`src/rtl/usb_sie_pkt_buf.sv`:
```
// Packet buffer between usb_sie and the protocol engine: committed-packet TX FIFO
// streaming to the SIE valid/ready port, plus a single-packet RX capture buffer.
module usb_sie_pkt_buf #(
  parameter int TX_DEPTH = 64,
  parameter int RX_DEPTH = 64,
  parameter int TX_AW    = $clog2(TX_DEPTH),
  parameter int RX_AW    = $clog2(RX_DEPTH)
) (
  input  logic             clk,
  input  logic             rst,
  output logic [7:0]       sie_tx_data,
  output logic             sie_tx_valid,
  input  logic             sie_tx_ready,
  input  logic             sie_rx_active,
  input  logic             sie_rx_valid,
  input  logic [7:0]       sie_rx_data,
  input  logic             sie_rx_error,
  input  logic [7:0]       tx_wr_data,
  input  logic             tx_wr_en,
  input  logic             tx_commit,
  input  logic             tx_flush,
  output logic             tx_full,
  output logic             tx_busy,
  output logic             tx_overflow,
  output logic             rx_pkt_valid,
  output logic [RX_AW:0]   rx_pkt_len,
  input  logic [RX_AW-1:0] rx_rd_addr,
  output logic [7:0]       rx_rd_data,
  input  logic             rx_pkt_ack,
  output logic             rx_drop
);
  typedef logic [TX_AW:0] tx_ptr_t;
  typedef logic [RX_AW:0] rx_cnt_t;
  typedef enum logic [1:0] {TX_IDLE, TX_SEND, TX_GAP} tx_state_e;

  // Each entry carries {end_of_packet, byte} so the reader knows where a packet stops.
  logic [8:0]       tx_mem [TX_DEPTH];
  tx_ptr_t          wr_ptr_q, wr_ptr_d, cm_ptr_q, cm_ptr_d, rd_ptr_q, rd_ptr_d;
  tx_ptr_t          eop_cnt_q, eop_cnt_d;
  tx_state_e        tx_st_q;
  logic             tx_full_q, tx_ovf_q, tx_vld_q, tx_last_q;
  logic [7:0]       tx_dat_q;
  logic             wr_acc, pop, pop_last;
  logic [TX_AW-1:0] rd_idx_nxt;
  logic [8:0]       head_cur, head_nxt;

  assign wr_acc     = tx_wr_en & ~tx_full_q & ~tx_flush;
  assign pop        = tx_vld_q & sie_tx_ready;
  assign pop_last   = pop & tx_last_q;
  assign rd_idx_nxt = rd_ptr_q[TX_AW-1:0] + TX_AW'(1);
  assign head_cur   = tx_mem[rd_ptr_q[TX_AW-1:0]];
  assign head_nxt   = tx_mem[rd_idx_nxt];

  always_comb begin
    wr_ptr_d  = wr_ptr_q;
    cm_ptr_d  = cm_ptr_q;
    rd_ptr_d  = rd_ptr_q + tx_ptr_t'(pop);
    eop_cnt_d = eop_cnt_q + tx_ptr_t'(wr_acc & tx_commit) - tx_ptr_t'(pop_last);
    if (tx_flush) begin
      wr_ptr_d = cm_ptr_q;
    end else if (wr_acc) begin
      wr_ptr_d = wr_ptr_q + tx_ptr_t'(1);
      if (tx_commit) cm_ptr_d = wr_ptr_q + tx_ptr_t'(1);
    end
  end

  always_ff @(posedge clk) begin
    if (rst && wr_acc) tx_mem[wr_ptr_q[TX_AW-1:0]] <= {tx_commit, tx_wr_data};
  end

  always_ff @(posedge clk) begin
    if (!rst) begin
      wr_ptr_q  <= '0;
      cm_ptr_q  <= '0;
      rd_ptr_q  <= '0;
      eop_cnt_q <= '0;
      tx_full_q <= 1'b0;
      tx_ovf_q  <= 1'b0;
      tx_st_q   <= TX_IDLE;
      tx_vld_q  <= 1'b0;
      tx_last_q <= 1'b0;
      tx_dat_q  <= '0;
    end else begin
      wr_ptr_q  <= wr_ptr_d;
      cm_ptr_q  <= cm_ptr_d;
      rd_ptr_q  <= rd_ptr_d;
      eop_cnt_q <= eop_cnt_d;
      tx_full_q <= (wr_ptr_d - rd_ptr_d) == tx_ptr_t'(TX_DEPTH);
      tx_ovf_q  <= tx_wr_en & tx_full_q;
      case (tx_st_q)
        TX_SEND: begin
          if (pop) begin
            if (tx_last_q) begin
              tx_st_q  <= TX_GAP;
              tx_vld_q <= 1'b0;
            end else begin
              {tx_last_q, tx_dat_q} <= head_nxt;
            end
          end
        end
        // GAP gives the SIE one idle cycle for EOP, then chains straight into a queued packet.
        default: begin
          tx_st_q <= TX_IDLE;
          if (eop_cnt_q != '0) begin
            tx_st_q               <= TX_SEND;
            tx_vld_q              <= 1'b1;
            {tx_last_q, tx_dat_q} <= head_cur;
          end
        end
      endcase
    end
  end

  assign sie_tx_data  = tx_dat_q;
  assign sie_tx_valid = tx_vld_q;
  assign tx_full      = tx_full_q;
  assign tx_overflow  = tx_ovf_q;
  assign tx_busy      = (eop_cnt_q != '0) | (tx_st_q != TX_IDLE);

  logic [7:0] rx_mem [RX_DEPTH];
  logic       rx_act_q, rx_bad_q, rx_bad_d, rx_over_q, rx_over_d, rx_disc_q;
  logic       rx_vld_q, rx_drop_q;
  rx_cnt_t    rx_idx_q, rx_idx_d, rx_len_q, rx_idx_cur;
  logic [7:0] rx_rd_q;
  logic       rx_start, rx_end, rx_disc_now, rx_wr, rx_good;

  assign rx_start    = sie_rx_active & ~rx_act_q;
  assign rx_end      = ~sie_rx_active & rx_act_q;
  // A held packet makes the new burst a discard unless it is acked in the start cycle.
  assign rx_disc_now = rx_start ? (rx_vld_q & ~rx_pkt_ack) : rx_disc_q;
  assign rx_idx_cur  = rx_start ? '0 : rx_idx_q;
  assign rx_wr       = sie_rx_active & sie_rx_valid & ~rx_disc_now &
                       (rx_idx_cur != rx_cnt_t'(RX_DEPTH));
  assign rx_good     = ~rx_bad_q & ~rx_over_q & ~rx_disc_q & (rx_idx_q != '0);

  always_comb begin
    rx_idx_d  = rx_idx_cur;
    rx_over_d = rx_start ? 1'b0 : rx_over_q;
    rx_bad_d  = (rx_start ? 1'b0 : rx_bad_q) | (sie_rx_active & sie_rx_error);
    if (sie_rx_active & sie_rx_valid) begin
      if (rx_idx_cur == rx_cnt_t'(RX_DEPTH)) rx_over_d = 1'b1;
      else                                   rx_idx_d  = rx_idx_cur + rx_cnt_t'(1);
    end
  end

  always_ff @(posedge clk) begin
    if (rx_wr) rx_mem[rx_idx_cur[RX_AW-1:0]] <= sie_rx_data;
  end

  always_ff @(posedge clk) begin
    if (!rst) begin
      rx_act_q  <= 1'b0;
      rx_bad_q  <= 1'b0;
      rx_over_q <= 1'b0;
      rx_disc_q <= 1'b0;
      rx_idx_q  <= '0;
      rx_len_q  <= '0;
      rx_vld_q  <= 1'b0;
      rx_drop_q <= 1'b0;
      rx_rd_q   <= '0;
    end else begin
      rx_act_q  <= sie_rx_active;
      rx_bad_q  <= rx_bad_d;
      rx_over_q <= rx_over_d;
      rx_disc_q <= rx_disc_now;
      rx_idx_q  <= rx_idx_d;
      rx_drop_q <= rx_end & ~rx_good;
      rx_rd_q   <= rx_mem[rx_rd_addr];
      if (rx_end && rx_good) begin
        rx_vld_q <= 1'b1;
        rx_len_q <= rx_idx_q;
      end else if (rx_pkt_ack) begin
        rx_vld_q <= 1'b0;
      end
    end
  end

  assign rx_pkt_valid = rx_vld_q;
  assign rx_pkt_len   = rx_len_q;
  assign rx_rd_data   = rx_rd_q;
  assign rx_drop      = rx_drop_q;
endmodule

```
`config.mk`:
```
export PLATFORM = asap7
export DESIGN_NAME = usb_sie_pkt_buf
export DESIGN_NICKNAME = d
export VERILOG_FILES = /design/src/rtl/usb_sie_pkt_buf.sv
export SDC_FILE = /design/constraint.sdc
export NUM_CORES = 1
export LEC_CHECK = 0
export BUFFER_PORTS_ARGS = -buffer_cell BUFx3_ASAP7_75t_R
export CAP_MARGIN = 30
export CORE_ASPECT_RATIO = 0.6
export CORE_UTILIZATION = 55
export CORNER = TC
export DETAILED_ROUTE_END_ITERATION = 6
export PLACE_DENSITY = 0.73
export SETUP_SLACK_MARGIN = 5.0
export SYNTH_ARGS = -nofsm -noshare
export SYNTH_HDL_FRONTEND = slang
export SYNTH_SLANG_ARGS = --single-unit
```
`constraint.sdc`:
```
# times in ps, capacitances in fF
create_clock -name clk -period 520 [get_ports clk]
set_input_delay 78 -clock clk [delete_from_list [all_inputs] [get_ports clk]]
set_output_delay 78 -clock clk [all_outputs]
set_load 2 [all_outputs]
```
`asap7_excerpts/config.mk`:
```
# Excerpt of asap7/config.mk
# The design's config.mk overrides what is set with ?=.
export DONT_USE_CELLS          = *x1p*_ASAP7* *xp*_ASAP7*
export DONT_USE_CELLS          += SDF* ICG*
export MIN_ROUTING_LAYER       ?= M2
export MIN_CLK_ROUTING_LAYER   ?= M4
export MAX_ROUTING_LAYER       ?= M7
```
`asap7_excerpts/tech.lef`:
```
# Excerpt of asap7/lef/asap7_tech_1x_201209.lef
LAYER M2
  TYPE ROUTING ;
  DIRECTION HORIZONTAL ;
  WIDTH 0.018 ;
  PITCH 0.045 0.036 ;
END M2
LAYER M3
  TYPE ROUTING ;
  DIRECTION VERTICAL ;
  PITCH 0.036 ;
  WIDTH 0.018 ;
END M3
LAYER M4
  TYPE ROUTING ;
  DIRECTION HORIZONTAL ;
  PITCH 0.048 ;
  WIDTH 0.024 ;
END M4
LAYER M5
  TYPE ROUTING ;
  DIRECTION VERTICAL ;
  PITCH 0.048 ;
  WIDTH 0.024 ;
END M5
LAYER M6
  TYPE ROUTING ;
  DIRECTION HORIZONTAL ;
  PITCH 0.064 ;
  WIDTH 0.032 ;
END M6
LAYER M7
  TYPE ROUTING ;
  DIRECTION VERTICAL ;
  PITCH 0.064 ;
  WIDTH 0.032 ;
  TYPE ROUTING ;
  DIRECTION VERTICAL ;
END M7
# Excerpt of asap7/lef/asap7sc7p5t_28_R_1x_220121a.lef
SITE asap7sc7p5t
  CLASS CORE ;
  SIZE 0.054 BY 0.270 ;
END asap7sc7p5t
```
`asap7_excerpts/setRC.tcl`:
```
# Excerpt of asap7/setRC.tcl
# kohm/um and fF/um, for estimates until the routed wires are extracted.
set_layer_rc -layer M2 -resistance 4.62311E-02 -capacitance 1.84542E-01
set_layer_rc -layer M3 -resistance 3.63251E-02 -capacitance 1.53955E-01
set_layer_rc -layer M4 -resistance 2.03083E-02 -capacitance 1.89434E-01
set_layer_rc -layer M5 -resistance 1.93005E-02 -capacitance 1.71593E-01
set_layer_rc -layer M6 -resistance 1.18619E-02 -capacitance 1.76146E-01
set_layer_rc -layer M7 -resistance 1.25311E-02 -capacitance 1.47030E-01
set_wire_rc -signal -resistance 3.23151E-02 -capacitance 1.73323E-01
set_wire_rc -clock -resistance 5.13971E-02 -capacitance 1.44549E-01
```
`asap7_excerpts/cells.lib`:
```
/* An excerpt, not the whole library; the values are those that the flow read. It holds, for a
   selection of cell families, the type with the most total area after synthesis. Some cells of the
   worst setup path after layout are included. Delay tables are given for some arcs of that path,
   cut to the rows and columns near its slews and loads. Of an arc's conditions, only those that set
   its delay on the path are kept. All files have the units and conditions of the first. Everything
   else is left out. */
/* asap7/lib/NLDM/asap7sc7p5t_AO_RVT_TT_nldm_211120.lib.gz */
library (asap7sc7p5t_AO_RVT_TT_nldm_211120) {
  delay_model : table_lookup;
  capacitive_load_unit (1,ff);
  leakage_power_unit : "1pW";
  time_unit : "1ps";
  voltage_unit : "1V";
  nom_temperature : 25;
  nom_voltage : 0.7;
  operating_conditions (PVT_0P7V_25C) {
    process : 1;
    temperature : 25;
    voltage : 0.7;
  }
  cell (AO21x1_ASAP7_75t_R) {
    area : 0.08748;
    leakage_power () {
      value : 121.333;
    }
    pin (Y) {
      direction : output;
      function : "(A1 * A2) + (B)";
      max_capacitance : 46.08;
    }
    pin (A1) {
      direction : input;
      capacitance : 0.556025;
      rise_capacitance : 0.556025;
      fall_capacitance : 0.547479;
    }
    pin (A2) {
      direction : input;
      capacitance : 0.57002;
      rise_capacitance : 0.57002;
      fall_capacitance : 0.56961;
    }
    pin (B) {
      direction : input;
      capacitance : 0.570737;
      rise_capacitance : 0.56451;
      fall_capacitance : 0.570737;
    }
  }
}
/* asap7/lib/NLDM/asap7sc7p5t_INVBUF_RVT_TT_nldm_220122.lib.gz */
library (asap7sc7p5t_INVBUF_RVT_TT_nldm_211120) {
  lu_table_template (delay_template_7x7_x1) {
    variable_1 : input_net_transition;
    variable_2 : total_output_net_capacitance;
  }
  cell (BUFx10_ASAP7_75t_R) {
    area : 0.20412;
    pin (Y) {
      direction : output;
      function : "A";
      max_capacitance : 368.64;
      timing () {
        related_pin : "A";
        timing_sense : positive_unate;
        timing_type : combinational;
        cell_fall (delay_template_7x7_x1) {
          index_1 ("20, 40, 80, 160");
          index_2 ("46.08, 92.16, 184.32");
          values ( \
            "43.5095, 59.3371, 90.3602", \
            "50.4936, 66.3514, 97.2964", \
            "61.8474, 77.7196, 108.656", \
            "77.7016, 93.6286, 124.613" \
          );
        }
      }
    }
    pin (A) {
      direction : input;
      capacitance : 1.20694;
      rise_capacitance : 1.20694;
      fall_capacitance : 1.20673;
    }
  }
}
/* asap7/lib/NLDM/asap7sc7p5t_OA_RVT_TT_nldm_211120.lib.gz */
library (asap7sc7p5t_OA_RVT_TT_nldm_211120) {
  lu_table_template (delay_template_7x7_x1) {
    variable_1 : input_net_transition;
    variable_2 : total_output_net_capacitance;
  }
  cell (OA211x2_ASAP7_75t_R) {
    area : 0.11664;
    pin (Y) {
      direction : output;
      function : "(A1 * B * C) + (A2 * B * C)";
      max_capacitance : 92.16;
      timing () {
        related_pin : "C";
        timing_sense : positive_unate;
        timing_type : combinational;
        when : "(A1 * A2 * B)";
        cell_fall (delay_template_7x7_x1) {
          index_1 ("10, 20, 40, 80, 160, 320");
          index_2 ("1.44, 2.88");
          values ( \
            "38.6479, 42.7264", \
            "42.104, 46.1781", \
            "49.774, 53.8421", \
            "64.0913, 68.2256", \
            "86.499, 91.0953", \
            "118.42, 123.889" \
          );
        }
      }
    }
    pin (A1) {
      direction : input;
      capacitance : 0.488092;
      rise_capacitance : 0.483123;
      fall_capacitance : 0.488092;
    }
    pin (A2) {
      direction : input;
      capacitance : 0.516908;
      rise_capacitance : 0.516651;
      fall_capacitance : 0.516908;
    }
    pin (B) {
      direction : input;
      capacitance : 0.393812;
      rise_capacitance : 0.393812;
      fall_capacitance : 0.387549;
    }
    pin (C) {
      direction : input;
      capacitance : 0.404454;
      rise_capacitance : 0.404454;
      fall_capacitance : 0.395856;
    }
  }
}
/* asap7/lib/NLDM/asap7sc7p5t_SEQ_RVT_TT_nldm_220123.lib */
library (asap7sc7p5t_SEQ_RVT_TT_nldm_220123) {
  lu_table_template (delay_template_7x7) {
    variable_1 : input_net_transition;
    variable_2 : total_output_net_capacitance;
  }
  cell (DFFHQNx1_ASAP7_75t_R) {
    area : 0.2916;
    leakage_power () {
      value : 229.737;
    }
    pin (QN) {
      direction : output;
      function : "IQN";
      max_capacitance : 46.08;
    }
    pin (CLK) {
      direction : input;
      capacitance : 0.474736;
      rise_capacitance : 0.474467;
      fall_capacitance : 0.474736;
    }
    pin (D) {
      direction : input;
      capacitance : 0.558822;
      rise_capacitance : 0.558822;
      fall_capacitance : 0.555706;
    }
    ff (IQN,IQNN) {
      clocked_on : "CLK";
      next_state : "!D";
    }
  }
  cell (DFFHQNx3_ASAP7_75t_R) {
    area : 0.32076;
    pin (QN) {
      direction : output;
      function : "IQN";
      max_capacitance : 92.16;
      timing () {
        related_pin : "CLK";
        timing_sense : non_unate;
        timing_type : rising_edge;
        cell_fall (delay_template_7x7) {
          index_1 ("5, 10, 20, 40");
          index_2 ("2.88, 5.76, 11.52");
          values ( \
            "70.5697, 78.444, 90.3344", \
            "72.3184, 80.1993, 92.085", \
            "75.6469, 83.527, 95.4134", \
            "81.3386, 89.2178, 101.099" \
          );
        }
      }
    }
    pin (CLK) {
      direction : input;
      capacitance : 0.475262;
      rise_capacitance : 0.475262;
      fall_capacitance : 0.474992;
    }
    pin (D) {
      direction : input;
      capacitance : 0.55868;
      rise_capacitance : 0.55868;
      fall_capacitance : 0.555974;
    }
    ff (IQN,IQNN) {
      clocked_on : "CLK";
      next_state : "!D";
    }
  }
}
/* asap7/lib/NLDM/asap7sc7p5t_SIMPLE_RVT_TT_nldm_211120.lib.gz */
library (asap7sc7p5t_SIMPLE_RVT_TT_nldm_211120) {
  lu_table_template (delay_template_7x7_x1) {
    variable_1 : input_net_transition;
    variable_2 : total_output_net_capacitance;
  }
  cell (NAND2x1_ASAP7_75t_R) {
    area : 0.08748;
    leakage_power () {
      value : 91.2355;
    }
    pin (Y) {
      direction : output;
      function : "(!A) + (!B)";
      max_capacitance : 46.08;
    }
    pin (A) {
      direction : input;
      capacitance : 0.990183;
      rise_capacitance : 0.990183;
      fall_capacitance : 0.953971;
    }
    pin (B) {
      direction : input;
      capacitance : 0.990331;
      rise_capacitance : 0.988843;
      fall_capacitance : 0.990331;
    }
  }
  cell (OR3x1_ASAP7_75t_R) {
    area : 0.08748;
    pin (Y) {
      direction : output;
      function : "(A) + (B) + (C)";
      max_capacitance : 46.08;
      timing () {
        related_pin : "B";
        timing_sense : positive_unate;
        timing_type : combinational;
        cell_fall (delay_template_7x7_x1) {
          index_1 ("10, 20, 40, 80");
          index_2 ("1.44, 2.88");
          values ( \
            "32.1562, 38.094", \
            "34.5532, 40.4876", \
            "39.0772, 45.0603", \
            "46.0072, 52.2006" \
          );
        }
      }
    }
    pin (A) {
      direction : input;
      capacitance : 0.591509;
      rise_capacitance : 0.591509;
      fall_capacitance : 0.589412;
    }
    pin (B) {
      direction : input;
      capacitance : 0.553062;
      rise_capacitance : 0.541743;
      fall_capacitance : 0.553062;
    }
    pin (C) {
      direction : input;
      capacitance : 0.553348;
      rise_capacitance : 0.540973;
      fall_capacitance : 0.553348;
    }
  }
}
```
==> Yosys cells after proc, flatten, opt, wreduce, memory -nomap -nowiden <==
Memory sizes are Yosys's and may differ from the RTL's. A register that Yosys moved wholly into a read port is not among the register bits.
Cells that the tools add are included.
W data, S select, Z words.
{ "word_totals": {"out_inout_bits": 29, "reg_bits": 62, "memories": 2, "mem_bits_ro": 0, "ramBits": 1088, "word_cells": 109, "latch_bits": 0, "in_bits": 32} }
{ "mem_list": {"columns": ["name", "depth", "word_bits", "read_ports", "rd_clocked_by_memory_dff", "wr", "line_no", "text"], "rows": [
  ["tx_mem", 64, 9, 2, 1, 1, "37", "logic [8:0] tx_mem [TX_DEPTH];"],
  ["rx_mem", 64, 8, 1, 1, 1, "120", "logic [7:0] rx_mem [RX_DEPTH];"]
]} }
{ "classes": {"eq_ne": 7, "bitwise_logic": 29, "n_addsub": 7, "n_lt_le_gt_ge": 0, "shift": 0, "n_div": 0, "reduce_logical": 13, "mux": 33, "mul": 0} }
{ "ops": {"columns": ["operator", "count"], "rows": [
  ["$mux W7", 5],
  ["$mux W8", 4],
  ["$mux W1", 20],
  ["$and A1 B1 Y1", 17],
  ["$add A7 B1 Y7", 2],
  ["$add A7 B1 Y7 const B", 2],
  ["$eq A7 B7 Y1 const B", 2],
  ["$reduce_bool A7 Y1", 2],
  ["$not A1 Y1", 10],
  ["$reduce_and A3 Y1", 3],
  ["$ne A7 B7 Y1 const B", 1],
  ["$sub A7 B1 Y7", 1],
  ["$sub A7 B7 Y7", 1],
  ["$add A6 B1 Y6 const B", 1],
  ["$mux W2", 3],
  ["$mux W6", 1],
  ["$ne A2 B2 Y1 const B", 3],
  ["$reduce_bool A2 Y1", 3],
  ["$reduce_and A2 Y1", 2],
  ["$eq A2 B1 Y1 const B", 1],
  ["$logic_and A1 B1 Y1", 2],
  ["$or A1 B1 Y1", 2],
  ["$logic_not A1 Y1", 1]
]} }

==> Depth between registers and ports, before layout <==
{ "depth": {"depth_word": 8, "ltp_mapped": 12, "ltp_nobuf": 10} }

==> Worst setup path before layout <==
Ideal clock, no wire load.
{ "synth_path": {"path_type": "input port to flip-flop", "from": "input port tx_commit", "to": "register eop_cnt_q[6]", "required_time_ps": 502.9, "cell_stages": 11, "setup_ps": 17.1, "t_arrival_ps": 392.8, "slack_ps": 110.0, "cell_sequence": "BUFx2 -> INVx1 -> OR3x1 -> BUFx2 -> NAND2x1 -> FAx1 -> OR4x1 -> OR3x1 -> OA21x2 -> XOR2x2 -> AND2x2"} }
{ "synth_via": {"elab_chain_len": 3} }
{ "synth_rtl": {"columns": ["item", "line_no", "text"], "rows": [
  ["start: declaration", "20", "input logic tx_commit,"],
  ["$and A1 B1 Y1", "58", "eop_cnt_d = eop_cnt_q + tx_ptr_t'(wr_acc & tx_commit) - tx_ptr_t'(pop_last);"],
  ["$add A7 B1 Y7", "58", null],
  ["$sub A7 B1 Y7", "58", null],
  ["end signal: assignment", "87", "eop_cnt_q <= eop_cnt_d;"],
  ["end: declaration", "39", "tx_ptr_t eop_cnt_q, eop_cnt_d;"]
]} }
No other way between the ends.
A chain may end at the register's enable or synchronous reset.

==> Worst setup path after layout <==
{ "layout_path": {"from": "register rd_ptr_q[0]", "to": "register tx_dat_q[2] (netlist: sie_tx_data[2])"} }
{ "layout_via": {"elab_chain_len": 5} }
{ "layout_rtl": {"columns": ["item", "line_no", "text"], "rows": [
  ["start: declaration", "38", "tx_ptr_t wr_ptr_q, wr_ptr_d, cm_ptr_q, cm_ptr_d, rd_ptr_q, rd_ptr_d;"],
  ["start signal: assignment", "86", "rd_ptr_q <= rd_ptr_d;"],
  ["$add A6 B1 Y6", "50", "assign rd_idx_nxt = rd_ptr_q[TX_AW-1:0] + TX_AW'(1);"],
  ["$mem_v2 Z64 W9", null, null],
  ["$mux W8", "93", "if (tx_last_q) begin"],
  ["$mux W8", "92", "if (pop) begin"],
  ["$mux W8", "90", "case (tx_st_q)"],
  ["end signal: assignment", "97", "{tx_last_q, tx_dat_q} <= head_nxt;"],
  ["end signal: assignment", "107", "{tx_last_q, tx_dat_q} <= head_cur;"],
  ["end: declaration", "42", "logic [7:0] tx_dat_q;"]
]} }
No other way between the ends. The select of a mux whose other input is x is not followed.

==> Use of the excerpt's cells after synthesis <==
{ "synth_cells_by_type": {"columns": ["lib_cell", "count", "area_um2"], "rows": [
  ["DFFHQNx1", 1158, 337.673],
  ["AO21x1", 941, 82.319],
  ["NAND2x1", 851, 74.445],
  ["OA211x2", 580, 67.651],
  ["OR3x1", 296, 25.894],
  ["other types (45)", 3425, 304.124],
  ["all cells", 7251, 892.106]
]} }

==> Slew, load and delay along the final worst setup path <==
Extracted parasitics: loads include the wires, and delays are computed at the effective capacitance, not at the whole load.
{ "layout_launch": {"path_type": "flip-flop to flip-flop", "launch_clock_arrival_ps": 100.0} }
{ "layout_arcs": {"columns": ["lib_cell", "pins", "edge_in_out", "input_wire_delay_ps", "input_slew_ps", "fanout", "output_load_fF", "cell_delay_ps", "out_arrival_ps"], "rows": [
  ["DFFHQNx3", "CLK to QN", "rise to fall", 0.0, 18.7, 9, 8.91, 89.3, 189.3],
  ["BUFx10", "A to Y", "fall to fall", 1.0, 49.4, 116, 88.36, 44.1, 234.4],
  ["OA211x2", "C to Y", "fall to fall", 101.1, 318.3, 1, 0.64, 115.0, 450.6],
  ["OR3x1", "B to Y", "fall to fall", 0.0, 22.6, 1, 1.73, 36.2, 486.8],
  ["OA211x2", "B to Y", "fall to fall", 0.4, 20.2, 1, 2.30, 42.4, 529.6],
  ["OR4x1", "C to Y", "fall to fall", 0.7, 21.4, 1, 1.22, 42.1, 572.4],
  ["OA211x2", "C to Y", "fall to fall", 0.2, 18.7, 1, 0.56, 39.2, 611.7],
  ["OA211x2", "A2 to Y", "fall to fall", 0.0, 12.4, 1, 0.63, 31.4, 643.1]
]} }
{ "layout_capture": {"t_arrival_ps": 643.2, "required_time_ps": 613.7, "slack_ps": -29.5} }

==> summary.md <==
| Metric | Value |
|---|---|
| Final ANT Viol Nets | 0 |
| Relative slew margins | -2.88% |
| Total grt overflow | 0 |
| Int Pwr | 4.48 mW |
| Crit. End Element | register |
| Drt pass-1 iters | 5 |
| Area growth syn-to-layout | 0.650% |
| Syn Nets | 7284 |
| DRC violations left | 0 |
| M3 wire length | 9070 microns |
| Initial Util | 55.3% |
| CTS root buf | BUFx16f |
| CP bufs+invs | 1 |
| Pwr dens | 6740 mW/mm^2 |
| Fraction of the mapped netlist area in adder cells | 0.0229% |
| Worst Path Max Fanout | 116 |
| Initial drt markers | 2366 |
| Htree depth | 2 |
| Slowest CP cell | OA211x2 |
| Unique masters post-synth | 50 |
| Fin. max-slew vios | 22 |
| CP required | 614 ps |
| Sw frac | 26.1% |
| Via density | 9.18 |
| Hold slack final | 17.6 ps |
| Clock transition at path regs | 19 ps |
| CTS tree | done |
| Final hold vios | 0 |
| Final setup fails | 6 |
| Wire per inst | 3.34 microns |
| Synth Area per Inst | 0.123 sq um |
| Cell family with most CP delay | compound AO/OA/AOI/OAI gates |
| Routed length on M4 | 5370 microns |
| Most frequent CP cell | OA211x2 |
| Max Freq | 1.82 GHz |
| Worst hold path class | in -> reg |
| Final setup skew | 12.7 ps |
| Final WS setup | -29.5 ps |
| Worst-margin pin slew | 329 ps |
| Gate Count Post-Synth | 7251 |
| Crit path launch type | register |
| DRT Wirelength | 24100 microns |
| Switching power | 1.58 mW |
| Inserted Clock Buffers | 56 |
| # IOs | 61 |
| Clock power frac | 35.7% |
| Main synth FF type | DFFHQNx1 |
| Synthesized area | 892 sq um |
| Sequential power share | 46.4% |
| Commonest non-fill, non-tap cell in the layout | DFFHQNx1 |
| Commonest non-fill, non-tap cells in the layout | 1154 x DFFHQNx1, 941 x AO21x1, 851 x NAND2x1 |
| M2 Wirelength | 9280 microns |
| Layout Nets | 6866 |
| Total track usage | 15.4% |
| Violated checks | slew limit, setup timing |
| Fin util | 55.7% |
| Sequential share of the synthesized area | 37.9% |
| First-pass GRT wire length | 34100 microns |
| Largest net degree at the start of global routing | 117 |
| Clock Sinks | 1158 |
| Status | complete, but fails checks |
| Critical path's largest stage delay | 115 ps |
| # diodes | 0 |
| Async set or reset register ratio after synthesis | 0% |
| Core area | 0.00161 sq mm |
| Crit path cell chain | BUFx10 > OA211x2 > OR3x1 > OA211x2 > OR4x1 > OA211x2 > OA211x2 |
| Detailed Place HPWL | 16000 microns |
| Largest family of logic cells by synthesized area | compound AO/OA/AOI/OAI gates |
| Total of max-cap violations | 0 |
| Syn. warnings | 1 |
| Logic pwr share | 17.9% |
| VDD IR max | 0.00387 V |
| CP arrival | 643 ps |
| Share of cells above drive strength 1 | 24.9% |
| Row cnt | 115 |
| Post-synthesis share of cell area spent on and, or, nand and nor gates | 25.1% |
| PortBufs | 60 |
| Vias in the first global route | 53700 |
| Clk Latency, worst-skew pair | 102 ps |
| Die ar. | 0.00179 sq mm |
| Crit path time final | 549 ps |
| Placed Cells | 7114 |
| Power, Total | 6.06 mW |
| Worst Setup Path Type | reg -> reg |
| Via Count | 66300 |
| RSZ-0062 raised after global routing | false |
| Maximum root-to-sink buffer count | 3 |
| Die height | 33.2 microns |
| Leakage power | 889 nW |
| DP Worst Slack | 61.5 ps |
| Final Cycle Share | 106% |
| Compound-Gate Fraction of Synth Area | 27.3% |
| Global placer's final weighted congestion | 0.662 |
| XOR/XNOR Fraction of Synth Area | 0.597% |
| Layout Cells excl Fill | 7222 |
| Yosys reg bits | 1158 |
| Die Wd | 54.0 microns |
==> synthesized netlist by cell type, types with 7 or more instances <==
cell      count  area share [%]
OA211x2     580             7.6
NOR2x1      820             8.0
OR2x2        69            0.68
AO22x1       13            0.19
OA222x2      14            0.27
AO32x1       25            0.33
AND3x1      148             1.5
OA21x2      414             4.7
AO21x1      941             9.2
AOI22x1       9            0.15
BUFx4f       16            0.21
OA22x2       10            0.16
BUFx6f       41            0.67
OA31x2       12            0.29
OR4x1        54            0.62
OAI21x1      47            0.61
XNOR2x2      24            0.43
AO31x2       19            0.50
XOR2x2        7            0.13
OAI22x1      10            0.16
NOR2x2       26            0.42
OR3x1       296             2.9
BUFx12f       7            0.21
AOI21x1      48            0.63
AND4x1       42            0.48
AO211x2       8            0.21
BUFx3        86            0.84
BUFx2       516             4.2
AOI221x1     11            0.25
DFFHQNx1   1158              38
AO222x2      12            0.24
AOI211x1     24            0.47
OA33x2        7            0.11
NAND2x1     851             8.3
INVx1       592             2.9
AND2x2      201             2.0
AO221x1      69             1.1
==> area by class of cell <==
cell class                      count  area, sq um
Clock inverter                     15         2.06
Multi-Input combinational cell   4831          473
Clock buffer                       85         28.3
Inverter                          596         26.3
Sequential cell                  1158          338
Timing Repair Buffer              190         19.9
Tap cell                          347         10.1
Fill cell                        8049          715
==> layer usage <==
layer	GRT usage [%]	part of all wire (%)	vias up
M7	0	0	-
M6	0.0922	0.27	0
M5	1.51	1.4	51
M4	10.6	22	450
M3	23.7	38	6445
M2	41.3	38	35700
M1	-	-	23600
==> power by group through the flow <==
stage	sequential, mW	clock [mW]	combinational [mW]
floorplan	2.88	0	0.887
global placement	2.90	0	1.04
detailed placement	2.90	0	1.05
CTS	2.81	2.16	1.05
global route	2.80	2.23	1.11
finish	2.81	2.16	1.09
==> through the flow <==
step                      TNS (ps)  instance area [sq um]
after detailed placement         0                    867
after floorplan                  0                    892
after CTS                        0                    897
after global placement           0                    867
final                        -88.5                    898
after global routing             0                    898
==> timing repair <==
action,CTS,global route
resized for setup,0,0
setup buffers,0,5
setup endpoints to repair,0,3
hold buffers,2,0
endpoints found under the hold margin,2,0
==> worst min-delay path, stage by stage <==
cell	delay [ps]
BUFx3	15
AO22x1	20
AND2x2	18
==> worst paths after layout <==
| kind | to | from | slack (ps) | cells after the start |
|---|---|---|---|---|
| worst max-delay path | sie_tx_data[2]$_SDFFE_PN0P_ | rd_ptr_q[0]$_SDFF_PN0_ | -29 | 7 |
| worst min-delay path | rx_bad_q$_SDFF_PN0_ | sie_rx_error | 18 | 3 |
| worst max register to register | sie_tx_data[2]$_SDFFE_PN0P_ | rd_ptr_q[0]$_SDFF_PN0_ | -29 | 7 |
| worst min register to register | rx_over_q$_SDFF_PN0_ | rx_over_q$_SDFF_PN0_ | 61 | 1 |
==> sequential cells by signal, summed over array words and instances (netlist names), 2 cells and up <==
register / cells
tx_mem: 576
rx_mem: 512
rx_rd_data: 8
sie_tx_data: 8
cm_ptr_q: 7
eop_cnt_q: 7
rd_ptr_q: 7
rx_idx_q: 7
rx_pkt_len: 7
wr_ptr_q: 7
tx_st_q: 2
==> cells by family (layout without fill, tap and decap cells) <==
family | Yosys count | in the layout
adders and majority gates | 1 | 1
buffers and inverters | 1262 | 886
DFF | 1158 | 1158
xor gates and xnor gates | 33 | 33
and+or+nand+nor | 2521 | 2521
AOI/OAI and AO/OA | 2276 | 2276
Note: power is estimated with default switching activity, not from simulation.
